**src/rtl/pipe_shifter.sv**
```systemverilog
// Pipelined barrel shifter: one shift level per registered stage with a valid/ready handshake.
// Define PIPE_SHIFTER_ROTATE_EN to make mode 11 a rotate right; without it mode 11 behaves as SRL.
module pipe_shifter #(
    parameter int WIDTH = 32
) (
    input  logic             clk,
    input  logic             reset,
    input  logic             in_valid,
    output logic             in_ready,
    input  logic [WIDTH-1:0] dataA,
    input  logic [WIDTH-1:0] dataB,
    input  logic [1:0]       mode,
    output logic             out_valid,
    input  logic             out_ready,
    output logic [WIDTH-1:0] dataOut,
    output logic             busy
);
    localparam int LEVELS = $clog2(WIDTH);

    localparam logic [1:0] MODE_SLL = 2'b00;
    localparam logic [1:0] MODE_SRL = 2'b01;
    localparam logic [1:0] MODE_SRA = 2'b10;
    localparam logic [1:0] MODE_ROR = 2'b11;

    logic              adv;
    logic [1:0]        mode_eff;
    logic              out_of_range;
    logic [LEVELS-1:0] valid_vec;
    logic              last_force;
    logic              last_fill;

    function automatic logic [WIDTH-1:0] shift_step(input logic [WIDTH-1:0] d,
                                                    input logic [1:0]       m,
                                                    input logic             sign,
                                                    input int               s);
        logic [WIDTH-1:0] fill;
        fill = ~({WIDTH{1'b1}} >> s);
        case (m)
            MODE_SLL: return d << s;
            MODE_SRA: return (d >> s) | (sign ? fill : '0);
`ifdef PIPE_SHIFTER_ROTATE_EN
            MODE_ROR: return (d >> s) | (d << (WIDTH - s));
`endif
            default:  return d >> s;
        endcase
    endfunction

`ifdef PIPE_SHIFTER_ROTATE_EN
    assign mode_eff = mode;
`else
    // Without rotate support mode 11 is folded onto SRL at the entry, so no wrap path exists.
    assign mode_eff = (mode == MODE_ROR) ? MODE_SRL : mode;
`endif

    assign out_of_range = |dataB[WIDTH-1:LEVELS];
    assign adv          = !(out_valid && !out_ready);
    assign in_ready     = adv;
    assign busy         = |valid_vec;

    for (genvar i = 0; i < LEVELS; i++) begin : g_stage
        logic [WIDTH-1:0] d_in, d_q;
        logic [1:0]       m_in, m_q;
        logic             v_in, v_q, o_in, o_q, s_in, s_q, a_bit;

        if (i == 0) begin : g_head
            assign d_in  = dataA;
            assign m_in  = mode_eff;
            assign v_in  = in_valid;
            assign o_in  = out_of_range;
            assign s_in  = dataA[WIDTH-1];
            assign a_bit = dataB[0];
        end else begin : g_link
            assign d_in  = g_stage[i-1].d_q;
            assign m_in  = g_stage[i-1].m_q;
            assign v_in  = g_stage[i-1].v_q;
            assign o_in  = g_stage[i-1].o_q;
            assign s_in  = g_stage[i-1].s_q;
            assign a_bit = g_stage[i-1].g_amt.amt_q[0];
        end

        // Each stage keeps only the amount bits still to be consumed further down the pipe.
        if (i < LEVELS - 1) begin : g_amt
            logic [LEVELS-2-i:0] amt_in, amt_q;
            if (i == 0) begin : g_first
                assign amt_in = dataB[LEVELS-1:1];
            end else begin : g_next
                assign amt_in = g_stage[i-1].g_amt.amt_q[LEVELS-1-i:1];
            end
            always_ff @(posedge clk or posedge reset) begin
                if (reset) begin
                    amt_q <= '0;
                end else if (adv) begin
                    amt_q <= amt_in;
                end
            end
        end

        always_ff @(posedge clk or posedge reset) begin
            if (reset) begin
                d_q <= '0;
                m_q <= MODE_SLL;
                v_q <= 1'b0;
                o_q <= 1'b0;
                s_q <= 1'b0;
            end else if (adv) begin
                d_q <= a_bit ? shift_step(d_in, m_in, s_in, 1 << i) : d_in;
                m_q <= m_in;
                v_q <= v_in;
                o_q <= o_in;
                s_q <= s_in;
            end
        end

        assign valid_vec[i] = v_q;
    end

    // Out-of-range shifts collapse to the fill value; rotate ignores the range flag.
    assign last_force = g_stage[LEVELS-1].o_q && (g_stage[LEVELS-1].m_q != MODE_ROR);
    assign last_fill  = g_stage[LEVELS-1].s_q && (g_stage[LEVELS-1].m_q == MODE_SRA);
    assign out_valid  = g_stage[LEVELS-1].v_q;
    assign dataOut    = last_force ? {WIDTH{last_fill}} : g_stage[LEVELS-1].d_q;

endmodule

```
**config.mk**
```make
export PLATFORM = asap7
export DESIGN_NAME = pipe_shifter
export DESIGN_NICKNAME = d
export VERILOG_FILES = /design/src/rtl/pipe_shifter.sv
export SDC_FILE = /design/constraint.sdc
export NUM_CORES = 1
export LEC_CHECK = 0
export CAP_MARGIN = 5
export CORE_MARGIN = 1.5
export CORE_UTILIZATION = 58
export CORNER = TC
export CTS_CLUSTER_SIZE = 25
export DETAILED_ROUTE_END_ITERATION = 16
export DONT_BUFFER_PORTS = 1
export GPL_TIMING_DRIVEN = 0
export PLACE_DENSITY = 0.89
export SYNTH_ARGS = -nofsm -noshare
export SYNTH_HDL_FRONTEND = slang
export SYNTH_SLANG_ARGS = --single-unit
```
**constraint.sdc**
```tcl
# times in ps, capacitances in fF
create_clock -name clk -period 700 [get_ports clk]
set_input_delay 210 -clock clk [delete_from_list [all_inputs] [get_ports clk]]
set_output_delay 210 -clock clk [all_outputs]
set_load 5 [all_outputs]
```
==> results of run 1 <==
## cell families (layout without fill, tap and decap cells)
kind of cell / Yosys count / in the layout / synth area share (%)
compound gates: 545 / 545 / 40.2
buf+inv: 267 / 302 / 9.39
simple gates: 175 / 175 / 8.79
other cells: 1 / 195 / 0.0246
flops: 195 / 195 / 41.6
## how the worst max path moves through the flow
stage / to / startpoint / slack [ps]
finish: in_ready / out_ready / 125
CTS: in_ready / out_ready / 128
global placement: in_ready / out_ready / 130
global route: in_ready / out_ready / 120
floorplan: in_ready / out_ready / 158
detailed placement: in_ready / out_ready / 128
## power groups by stage
stage / Combinational [mW] / Sequential, mW / Clock (mW)
2_1_floorplan: 0.830 / 0.667 / 0
3_3_place_gp: 0.921 / 0.691 / 0
3_5_place_dp: 0.933 / 0.693 / 0
4_1_cts: 0.939 / 0.684 / 0.251
5_1_grt: 0.984 / 0.693 / 0.260
6_report: 0.945 / 0.686 / 0.250
## worst reg2reg max path: cells and delay by family (launching register included)
kind / cells / stage delay (ps)
buf+inv: 3 / 123
flops: 1 / 60
compound gates: 1 / 36
simple gates: 1 / 34
## per-stage QoR
step,area [sq um],hold WS [ps]
after floorplan,186,55.3
after global placement,190,56.5
after detailed placement,191,57.2
after CTS,197,52.8
after global routing,197,55.0
final,197,52.0
## metal layers
layer | global-route usage (%) | wire [microns] | up-vias
M7 | 0.231 | 8 | -
M6 | 0 | 2 | 6
M5 | 3.59 | 196 | 6
M4 | 2.75 | 512 | 156
M3 | 24.0 | 1950 | 1044
M2 | 23.1 | 1150 | 6663
M1 | - | - | 4518
## flip-flops by register name, indices dropped and copies added (netlist names)
name,flops
g_stage.s_q,5
g_stage.o_q,5
g_stage.g_amt.amt_q,10
g_stage.v_q,4
g_stage.m_q,10
out_valid,1
g_stage.d_q,160
## area by class of cell
class / count / area share, %
Tie cell: 195 / 4.33
Multi-Input combinational cell: 720 / 44.1
Sequential cell: 195 / 37.5
Buffer: 128 / 5.36
Tap cell: 128 / 1.89
Clock buffer: 18 / 1.81
Inverter: 139 / 3.13
Timing Repair Buffer: 3 / 0.666
Clock inverter: 14 / 1.16
## cells in the final DEF (no fill, tap or decap), types with 2 or more instances in the layout
| master | count |
|---|---|
| BUFx24 | 3 |
| BUFx6f | 5 |
| NOR2x1 | 22 |
| BUFx10 | 17 |
| NAND2x1 | 26 |
| AOI21x1 | 59 |
| INVx1 | 137 |
| TIEHIx1 | 195 |
| CKINVDCx6p67 | 2 |
| BUFx2 | 97 |
| INVx3 | 5 |
| AO21x1 | 74 |
| AND3x1 | 68 |
| OA222x2 | 16 |
| OA22x2 | 54 |
| OA31x2 | 3 |
| AO22x1 | 27 |
| BUFx3 | 19 |
| OR5x1 | 2 |
| DFFASRHQNx1 | 195 |
| BUFx12f | 2 |
| OA21x2 | 73 |
| OR2x2 | 17 |
| CKINVDCx5p33 | 2 |
| BUFx4f | 5 |
| AO221x1 | 44 |
| OAI21x1 | 64 |
| OR4x1 | 6 |
| INVx5 | 4 |
| AOI211x1 | 97 |
| OA211x2 | 3 |
| OR3x1 | 2 |
| OAI22x1 | 30 |
| AND2x2 | 28 |
==> summary.md, run 1 <==
| Metric | Value |
|---|---|
| Design Power | `1.88 mW` |
| All-Layer GR Usage | `11.0%` |
| CP max-delay cell | `BUFx3` |
| Drt via density | `8.05` |
| Reg power frac | `between 30% and 40%` |
| Post-Place Setup Slack | `~130 ps` |
| Setup Buffers After CTS | `0` |
| ANT cells | `0` |
| Worst Path Arrival | `365 ps` |
| WL final | `3820 microns` |
| Fin crit period | `around 580 ps` |
| Reg-to-reg startpoint | `out_valid` |
| Crit start category | `primary input` |
| Fillers | `1342` |
| RSZ-0062 raised after global routing | `no` |
| WL/cell | `2.48 microns` |
| Top cells by count, synth | `DFFASRHQNx1 (195), INVx1 (138), AOI211x1 (97), BUFx2 (97), AO21x1 (74)` |
| Ys Warns | `1` |
| Half-perimeter wire length after placement | `3110 microns` |
| Final hold vios | `0` |
| Fraction of layout cells with a size suffix above 1 | `25.6%` |
| Die Width | `20.5 microns` |
| DP Cell Count | `roughly 1500` |
| Reg2Reg Capture Point | `g_stage[3].d_q[28]` |
| DRC Markers | `0` |
| HP Class | `flop to flop` |
| Reg-to-reg setup timing slack | `around 430 ps` |
| Reg2reg path depth | `5` |
| CTS sink count | `195` |
| Multi-input logic area | `87.0 sq um` |
| Outcome | `completed` |
| Die H | `20.5 microns` |
| Flop and latch count out of synthesis | `195` |
| Port Buffers | `0` |
| Post-synthesis sequential area ratio | `41.6%` |
| Yosys cell types | `34` |
| H-tree depth | `4` |
| Net Sw Frac | `43.5%` |
| Post_cts resized | `0` |
| Total of max-cap violations | `0` |
| Inserted Clock Buffers | `17` |
| Crit-path cells | `BUFx3 > NOR2x2 > INVx3 > BUFx6f > BUFx3` |
| FF+latch area | `73.9 sq um` |
| Final setup violating endpoints | `0` |
| Largest net degree at the start of global routing | `72` |
| Combinational share of power | `50.2%` |
| P_int | `1.06 mW` |
| Starting Density | `58.9%` |
| Worst-Margin Slew | `119 ps` |
| Hold Crit Depth | `1` |
| Crit-path leading delay family | `buffers and inverters` |
| Power per Cell Area | `9540 nW/um^2` |
| Die ar. | `420 sq um` |
| Crit share post-route | `82.2%` |
| Routability cong. | `between 0.6 and 0.7` |
| Vias | `12400` |
| Critical path depth | `5` |
| First-pass GRT wire length | `5870 microns` |
| Core area | `301 sq um` |
| Static leakage power | `~120 nW` |
| Critical Path RT | `slightly below 500 ps` |
| Nets@finish | `approximately 1500` |
| Clk network pwr share | `13.3%` |
| Synth area leaders | `DFFASRHQNx1 (42%), AOI211x1 (9.6%), OA22x2 (4.4%)` |
| Clk root buf | `BUFx4` |
| CP Max Fanout | `10` |
| Non-filler cells, final | `1540` |
| Mapped Area | `178 sq um` |
| Dominant cell type by area after synthesis | `DFFASRHQNx1` |
| Setup ws final | `125 ps` |
| Worst relative slew slack | `62.8%` |
| Total gr overflow | `0` |
| Number of core rows | `64` |
| Worst-path clk slew | `about 19 ps` |
| Vias in the first global route | `approximately 11000` |
| Worst hold path endpoint | `g_stage[2].g_amt.amt_q[0]` |
| Routed Antenna Nets | `0` |
| Worst path bufs/invs | `4` |
| Synth-to-Final Area Change | `10.9%` |
| Maximum clock frequency | `1.74 GHz` |
| Min-delay src | `g_stage[1].g_amt.amt_q[1]` |
| Max-slew violations | `0` |
| Top_reg_cell synth | `DFFASRHQNx1` |
| Worst vdd ir | `2.99 mV` |
| Synth async-reset ratio | `100%` |
| Post-CTS Hold Buffers | `0` |
| Max incr delay on CP | `41 ps` |
| CTS tree | `built` |
| CTS Buffer Depth | `2` |
| Nature of the critical path endpoint | `output port` |
| Area share of the largest cell type after synthesis | `41.6%` |
| Worst path most repeated cell | `BUFx3` |
| Post-synthesis instance total | `1183` |
| Finished Core Util | `65.4%` |
| # IOs | `105` |
| Worst-skew pair later-pin latency | `88 ps` |
| Syn avg cell area | `0.150 sq um` |
| Drt pass-1 iters | `5` |
| Most frequent cell after synthesis | `DFFASRHQNx1` |
| Switching pwr | `between 800 and 900 uW` |
| Crit Path Category | `primary input to output port` |
| Clk_skew | `6.66 ps` |
| Setup TNS | `0 ps` |
| Initial DRC Count | `about 420` |
No activity file was read; power rests on OpenSTA's default activity.
==> inputs of run 2 (changes only) <==
Settings changed: ABC_AREA from default to 1.
Clock period 700 ps to 500 ps, I/O delays scaled along.
==> run 2 against run 1 <==
Via count up 1.6%. Die area up 0.16%. Register-to-register slack lost 180 ps. Routed wire length is 2.0% higher. First-iteration DRC count fell by 41%. Critical path type is now flop to output port. Sequential power is 49% higher. Clock power grew 38%. Combinational power grew 65%. Setup slack worse by 76 ps. Cell area decreased by 0.16%.
==> summary.md, run 2 <==
| Metric | Value |
|---|---|
| Outcome | `completed` |
| Reg2reg path depth | `6` |
| Crit start category | `flop` |
| Largest register FFs | `160` |
| Worst-skew pair later-pin latency | `approximately 90 ps` |
| Combinational share of power | `53.4%` |
| Vias in the first global route | `around 12000` |
| CP Max Fanout | `10` |
| Biggest regs | `g_stage.d_q: 160 flops, g_stage.g_amt.amt_q: 10 flops, g_stage.m_q: 10 flops` |
| Maximum clock frequency | `2.22 GHz` |
| Post-synthesis sequential area ratio | `41.5%` |
| Total gr overflow | `0` |
| Die Width | `between 20 and 25 microns` |
| Port Buffers | `0` |
| Top reg by flops | `g_stage.d_q` |
| Final hold vios | `0` |
| Post-CTS Hold Buffers | `0` |
| Final setup violating endpoints | `0` |
| Reg power frac | `a little over a third` |
| Worst vdd ir | `4.51 mV` |
| Total of max-cap violations | `0` |
| Reg2Reg Capture Point | `g_stage[1].d_q[10]` |
| Design Power | `just under 3 mW` |
| Drt pass-1 iters | `4` |
| Clk network pwr share | `between 10% and 20%` |
| Drt via density | `~7.6` |
| Dominant cell type by area after synthesis | `DFFASRHQNx1` |
| Setup ws final | `48.7 ps` |
| Post-synthesis instance total | `between 1000 and 1500` |
| Max-slew violations | `0` |
| WL final | `3900 microns` |
| # IOs | `105` |
| P_int | `approximately 1.6 mW` |
| Initial DRC Count | `248` |
| Switching pwr | `1.33 mW` |
| Half-perimeter wire length after placement | `3130 microns` |
| Crit Path Category | `flop to output port` |
| Post-Place Setup Slack | `94.7 ps` |
| Post-DP Area | `192 sq um` |
| Setup TNS | `0 ps` |
| Post_cts resized | `0` |
| All-Layer GR Usage | `11.5%` |
| Worst-Margin Slew | `139 ps` |
| Crit share post-route | `between 90% and 100%` |
| CTS sink count | `around 200` |
| Fin area | `197 sq um` |
| Top_reg_cell synth | `DFFASRHQNx1` |
| Die ar. | `421 sq um` |
| Mapped Area | `between 150 and 200 sq um` |
| Die H | `20.5 microns` |
| Setup Buffers After CTS | `0` |
| Clk_skew | `7.85 ps` |
| Routed Antenna Nets | `0` |
| Synth async-reset ratio | `100%` |
| Largest net degree at the start of global routing | `66` |
| Commonest cells after routing, fill and taps aside | `DFFASRHQNx1 (195), TIEHIx1 (195), AO21x1 (147)` |
| Worst Path Arrival | `roughly 300 ps` |
| Nature of the critical path endpoint | `output port` |
| Inserted Clock Buffers | `17` |
| Static leakage power | `127 nW` |
| Reg-to-reg startpoint | `g_stage[0].m_q[1]` |
| Vias | `about 13000` |
| Critical Path RT | `350 ps` |
| Routability cong. | `around 0.67` |
| Ys Warns | `1` |
| First-pass GRT wire length | `6130 microns` |
| Core area | `302 sq um` |
| CTS Buffer Depth | `2` |
| Nets@finish | `1582` |
| ANT cells | `0` |
| Clk root buf | `BUFx4` |
| Most frequent cell after synthesis | `DFFASRHQNx1` |
| Setup crit end | `dataOut[2]` |
| Fin crit period | `roughly 450 ps` |
| Top cells by count, synth | `DFFASRHQNx1 (195), AO21x1 (147), OAI21x1 (138)` |
| Synth-to-Final Area Change | `10.6%` |
| Worst-path clk slew | `19 ps` |
| Worst relative slew slack | `56.6%` |
| Number of core rows | `64` |
| Fraction of layout cells with a size suffix above 1 | `21.7%` |
| HP Class | `primary input to asynchronous set/reset pin` |
| CTS tree | `built` |
| DRC Markers | `0` |
| Net Sw Frac | `a little under half` |
| WL/cell | `around 2.4 microns` |
| Starting Density | `58.9%` |
| RSZ-0062 raised after global routing | `no` |
| Synth area leaders | `DFFASRHQNx1 (42%), OAI21x1 (9.0%), AO21x1 (7.2%)` |
| Reg-to-reg setup timing slack | `243 ps` |
| Yosys cell types | `31` |
| Launch point of the worst path | `g_stage[4].o_q` |
| Flop and latch count out of synthesis | `195` |
| H-tree depth | `4` |
| Area share of the largest cell type after synthesis | `about 42%` |
| Power per Cell Area | `between 10000 and 15000 nW/um^2` |
| Syn avg cell area | `0.137 sq um` |
==> run 2: changes by cell type in the layout (fill, tap and decap cells not counted), moves of 39 or more <==
cell,delta
AOI21x1,+51
NOR2x1,+42
AO221x1,-44
OA22x2,-46
OAI21x1,+74
AO21x1,+73
NAND2x1,+74
OA21x2,+39
AOI211x1,-91
==> run 2: metal layers <==
layer	routed length, microns	GRT usage [%]	up-vias
M5	103	2.52	0
M1	-	-	4616
M3	2050	24.9	1010
M4	531	3.67	113
M7	0	0	-
M2	1210	24.7	6851
M6	0	0	0
==> run 2: logic make-up after synthesis <==
| family | count (synthesis) | share of synthesized area [%] |
|---|---|---|
| AO/OA/AOI/OAI | 571 | 35.2 |
| buffers and inverters | 228 | 8.13 |
| AND/OR/NAND/NOR | 301 | 15.1 |
| other | 1 | 0.0246 |
| flip-flops | 195 | 41.5 |
==> run 2: worst min-delay path by stage <==
stage | startpoint | to | slack [ps]
after floorplan | g_stage[1].d_q[31] | g_stage[1].d_q[31] | 55
after global placement | g_stage[4].d_q[18] | g_stage[4].d_q[18] | 56
after detailed placement | g_stage[4].d_q[31] | g_stage[4].d_q[31] | 57
after CTS | reset | g_stage[4].d_q[21] | 44
after global routing | reset | g_stage[4].d_q[21] | 40
final | reset | g_stage[4].d_q[21] | 44
==> run 2: worst max-delay path, cell delays in order, from the launching register on <==
cell	delay, ps
DFFASRHQNx1	61
INVx1	17
AND4x1	51
BUFx2	41
AO21x1	40
==> run 2: layout make-up <==
class	count	area, sq um
fillers	1502	106
multi-input cells	872	89.5
flip-flops and latches	195	73.9
plain buffers	107	9.08
tie cells	195	8.53
inverters	121	5.45
well taps	128	3.73
clock buffers	19	3.62
clock inverters	12	1.60
repair buffers	3	1.31
==> run 2: power groups by stage <==
stage	clock network (mW)	logic [mW]	registers (mW)
floorplan	0	1.39	0.971
global route	0.356	1.62	1.03
CTS	0.343	1.55	1.01
global placement	0	1.52	1.02
finish	0.344	1.56	1.02
detailed placement	0	1.55	1.02
==> run 2: metrics by stage <==
step | cells | utilization [%] | hold WS (ps)
floorplan | 1490 | - | 54.6
global placement | 1618 | 62.9 | 56.3
detailed placement | 1621 | 63.4 | 56.6
CTS | 1652 | 65.1 | 43.8
global route | 1652 | 65.1 | 40.3
finish | 1652 | 65.1 | 43.9
==> inputs of run 3 (changes only) <==
Settings changed: CORE_ASPECT_RATIO from default to 1.1.
==> run 3 against run 2 <==
Power is 1.0% higher. Clock power up 9.0%. Sequential share of layout area barely moved. Hold slack better by 12 ps. Clock skew shrank 0.48 ps. Utilization increased by 0.18 points. Highest routed layer is now M6.
==> summary.md, run 3 (synthesis gave the netlist of run 2 again) <==
| Metric | Value |
|---|---|
| Switching pwr | `1.32 mW` |
| Reg-to-reg setup timing slack | `approximately 240 ps` |
| Reg power frac | `34.5%` |
| Crit start category | `flop` |
| Power per Cell Area | `15000 nW/um^2` |
| Drt via density | `7.62` |
| Setup TNS | `0 ps` |
| Worst Path Arrival | `303 ps` |
| Post-DP Area | `~190 sq um` |
| Top reg by flops | `g_stage.d_q` |
| P_int | `1.63 mW` |
| Launch point of the worst path | `g_stage[4].o_q` |
| Nets@finish | `around 1600` |
| CTS tree | `built` |
| Finished Core Util | `between 60 and 70%` |
| Reg-to-reg startpoint | `g_stage[0].m_q[1]` |
| Largest register FFs | `160` |
| Total of max-cap violations | `0` |
| Total gr overflow | `0` |
| CP Max Fanout | `10` |
| WL/cell | `2.37 microns` |
| Post-CTS Hold Buffers | `0` |
| Clk root buf | `BUFx4` |
| Half-perimeter wire length after placement | `3190 microns` |
| Outcome | `completed` |
| All-Layer GR Usage | `a little under an eighth` |
| Largest net degree at the start of global routing | `67` |
| Post_cts resized | `0` |
| Routability cong. | `0.704` |
| Drt pass-1 iters | `4` |
| FF+latch area | `73.9 sq um` |
| Worst relative slew slack | `about half` |
| CTS sink count | `195` |
| # IOs | `105` |
| Fin crit period | `~450 ps` |
| Clk network pwr share | `roughly an eighth` |
| DP Cell Count | `1626` |
| Synth-to-Final Area Change | `10.7%` |
| Crit share post-route | `90.5%` |
| Worst-Margin Slew | `roughly 160 ps` |
| Reg2reg path depth | `6` |
| Crit Path Category | `flop to output port` |
| Commonest cells after routing, fill and taps aside | `DFFASRHQNx1 (195), TIEHIx1 (195), AO21x1 (147)` |
| CTS Buffer Depth | `2` |
| Crit-path cells | `INVx1 > AND4x1 > BUFx2 > AO21x1` |
| Maximum clock frequency | `2.21 GHz` |
| First-pass GRT wire length | `6150 microns` |
| HP Class | `primary input to asynchronous set/reset pin` |
| Final setup violating endpoints | `0` |
| Reg2Reg Capture Point | `g_stage[1].d_q[14]` |
| DRC Markers | `0` |
| Port Buffers | `0` |
| Worst-path clk slew | `17 ps` |
| Routed Antenna Nets | `0` |
| Critical Path RT | `roughly 350 ps` |
| Worst-skew pair later-pin latency | `89 ps` |
| Non-filler cells, final | `1658` |
| Design Power | `2.95 mW` |
| Core area | `302 sq um` |
| H-tree depth | `4` |
| WL final | `3920 microns` |
| Biggest regs | `g_stage.d_q: 160 flops, g_stage.g_amt.amt_q: 10 flops, g_stage.m_q: 10 flops` |
| Final hold vios | `0` |
| Max incr delay on CP | `62 ps` |
| Initial DRC Count | `roughly 320` |
| CP max-delay cell | `DFFASRHQNx1` |
| Nature of the critical path endpoint | `output port` |
| Multi-input logic area | `89.5 sq um` |
| Die ar. | `421 sq um` |
| Setup Buffers After CTS | `0` |
| Net Sw Frac | `44.8%` |
| Inserted Clock Buffers | `17` |
| Die Width | `19.7 microns` |
| RSZ-0062 raised after global routing | `no` |
| Number of core rows | `67` |
| Clk_skew | `about 7.4 ps` |
| Static leakage power | `about 130 nW` |
| Die H | `roughly 21 microns` |
| Fin area | `about 200 sq um` |
| Fraction of layout cells with a size suffix above 1 | `about 22%` |
| Vias | `12600` |
| Max-slew violations | `0` |
| Vias in the first global route | `11700` |
| Fillers | `1472` |
| Worst vdd ir | `8.72 mV` |
| ANT cells | `0` |
| Starting Density | `59.0%` |
| Combinational share of power | `roughly 53%` |
==> run 3: routing by layer <==
metal / vias to the layer above / GRT usage (%) / wire, microns
M7: - / 0 / 0
M6: 0 / 0 / 2
M5: 4 / 2.62 / 100
M4: 94 / 3.25 / 500
M3: 1014 / 25.7 / 2160
M2: 6899 / 23.3 / 1160
M1: 4615 / - / -
==> run 3: worst max-delay path by stage <==
| stage | to |
|---|---|
| floorplan | g_stage[0].d_q[0] |
| global placement | g_stage[0].d_q[15] |
| detailed placement | in_ready |
| CTS | dataOut[9] |
| global route | dataOut[4] |
| finish | dataOut[5] |
==> run 3: power groups by stage <==
stage / logic (mW) / clock network [mW] / registers, mW
2_1_floorplan: 1.39 / 0 / 0.971
3_3_place_gp: 1.52 / 0 / 1.02
3_5_place_dp: 1.55 / 0 / 1.02
4_1_cts: 1.55 / 0.374 / 1.01
5_1_grt: 1.62 / 0.388 / 1.03
6_report: 1.56 / 0.375 / 1.02
==> run 3: critical path, delay by kind of cell (launching register included) <==
kind	cells	cell delay, ps
buf+inv	2	59
flops	1	62
simple gates	1	51
compound gates	1	40
==> run 3: area by class of cell <==
type	instances	area share [%]
sequential	195	37.5
tie	195	4.33
timing repair buffer	2	0.444
buffer	107	4.61
clock buffer	25	2.43
inverter	121	2.77
tap	134	1.98
clock inverter	7	0.466
multi-input combinational	872	45.4
==> run 3: per-stage QoR <==
stage          worst slack, ps  hold slack (ps)
2_1_floorplan             91.5             54.6
3_3_place_gp              6.64             56.2
3_5_place_dp              93.8             56.7
4_1_cts                   44.8             56.2
5_1_grt                   33.2             54.9
6_report                  47.3             55.6
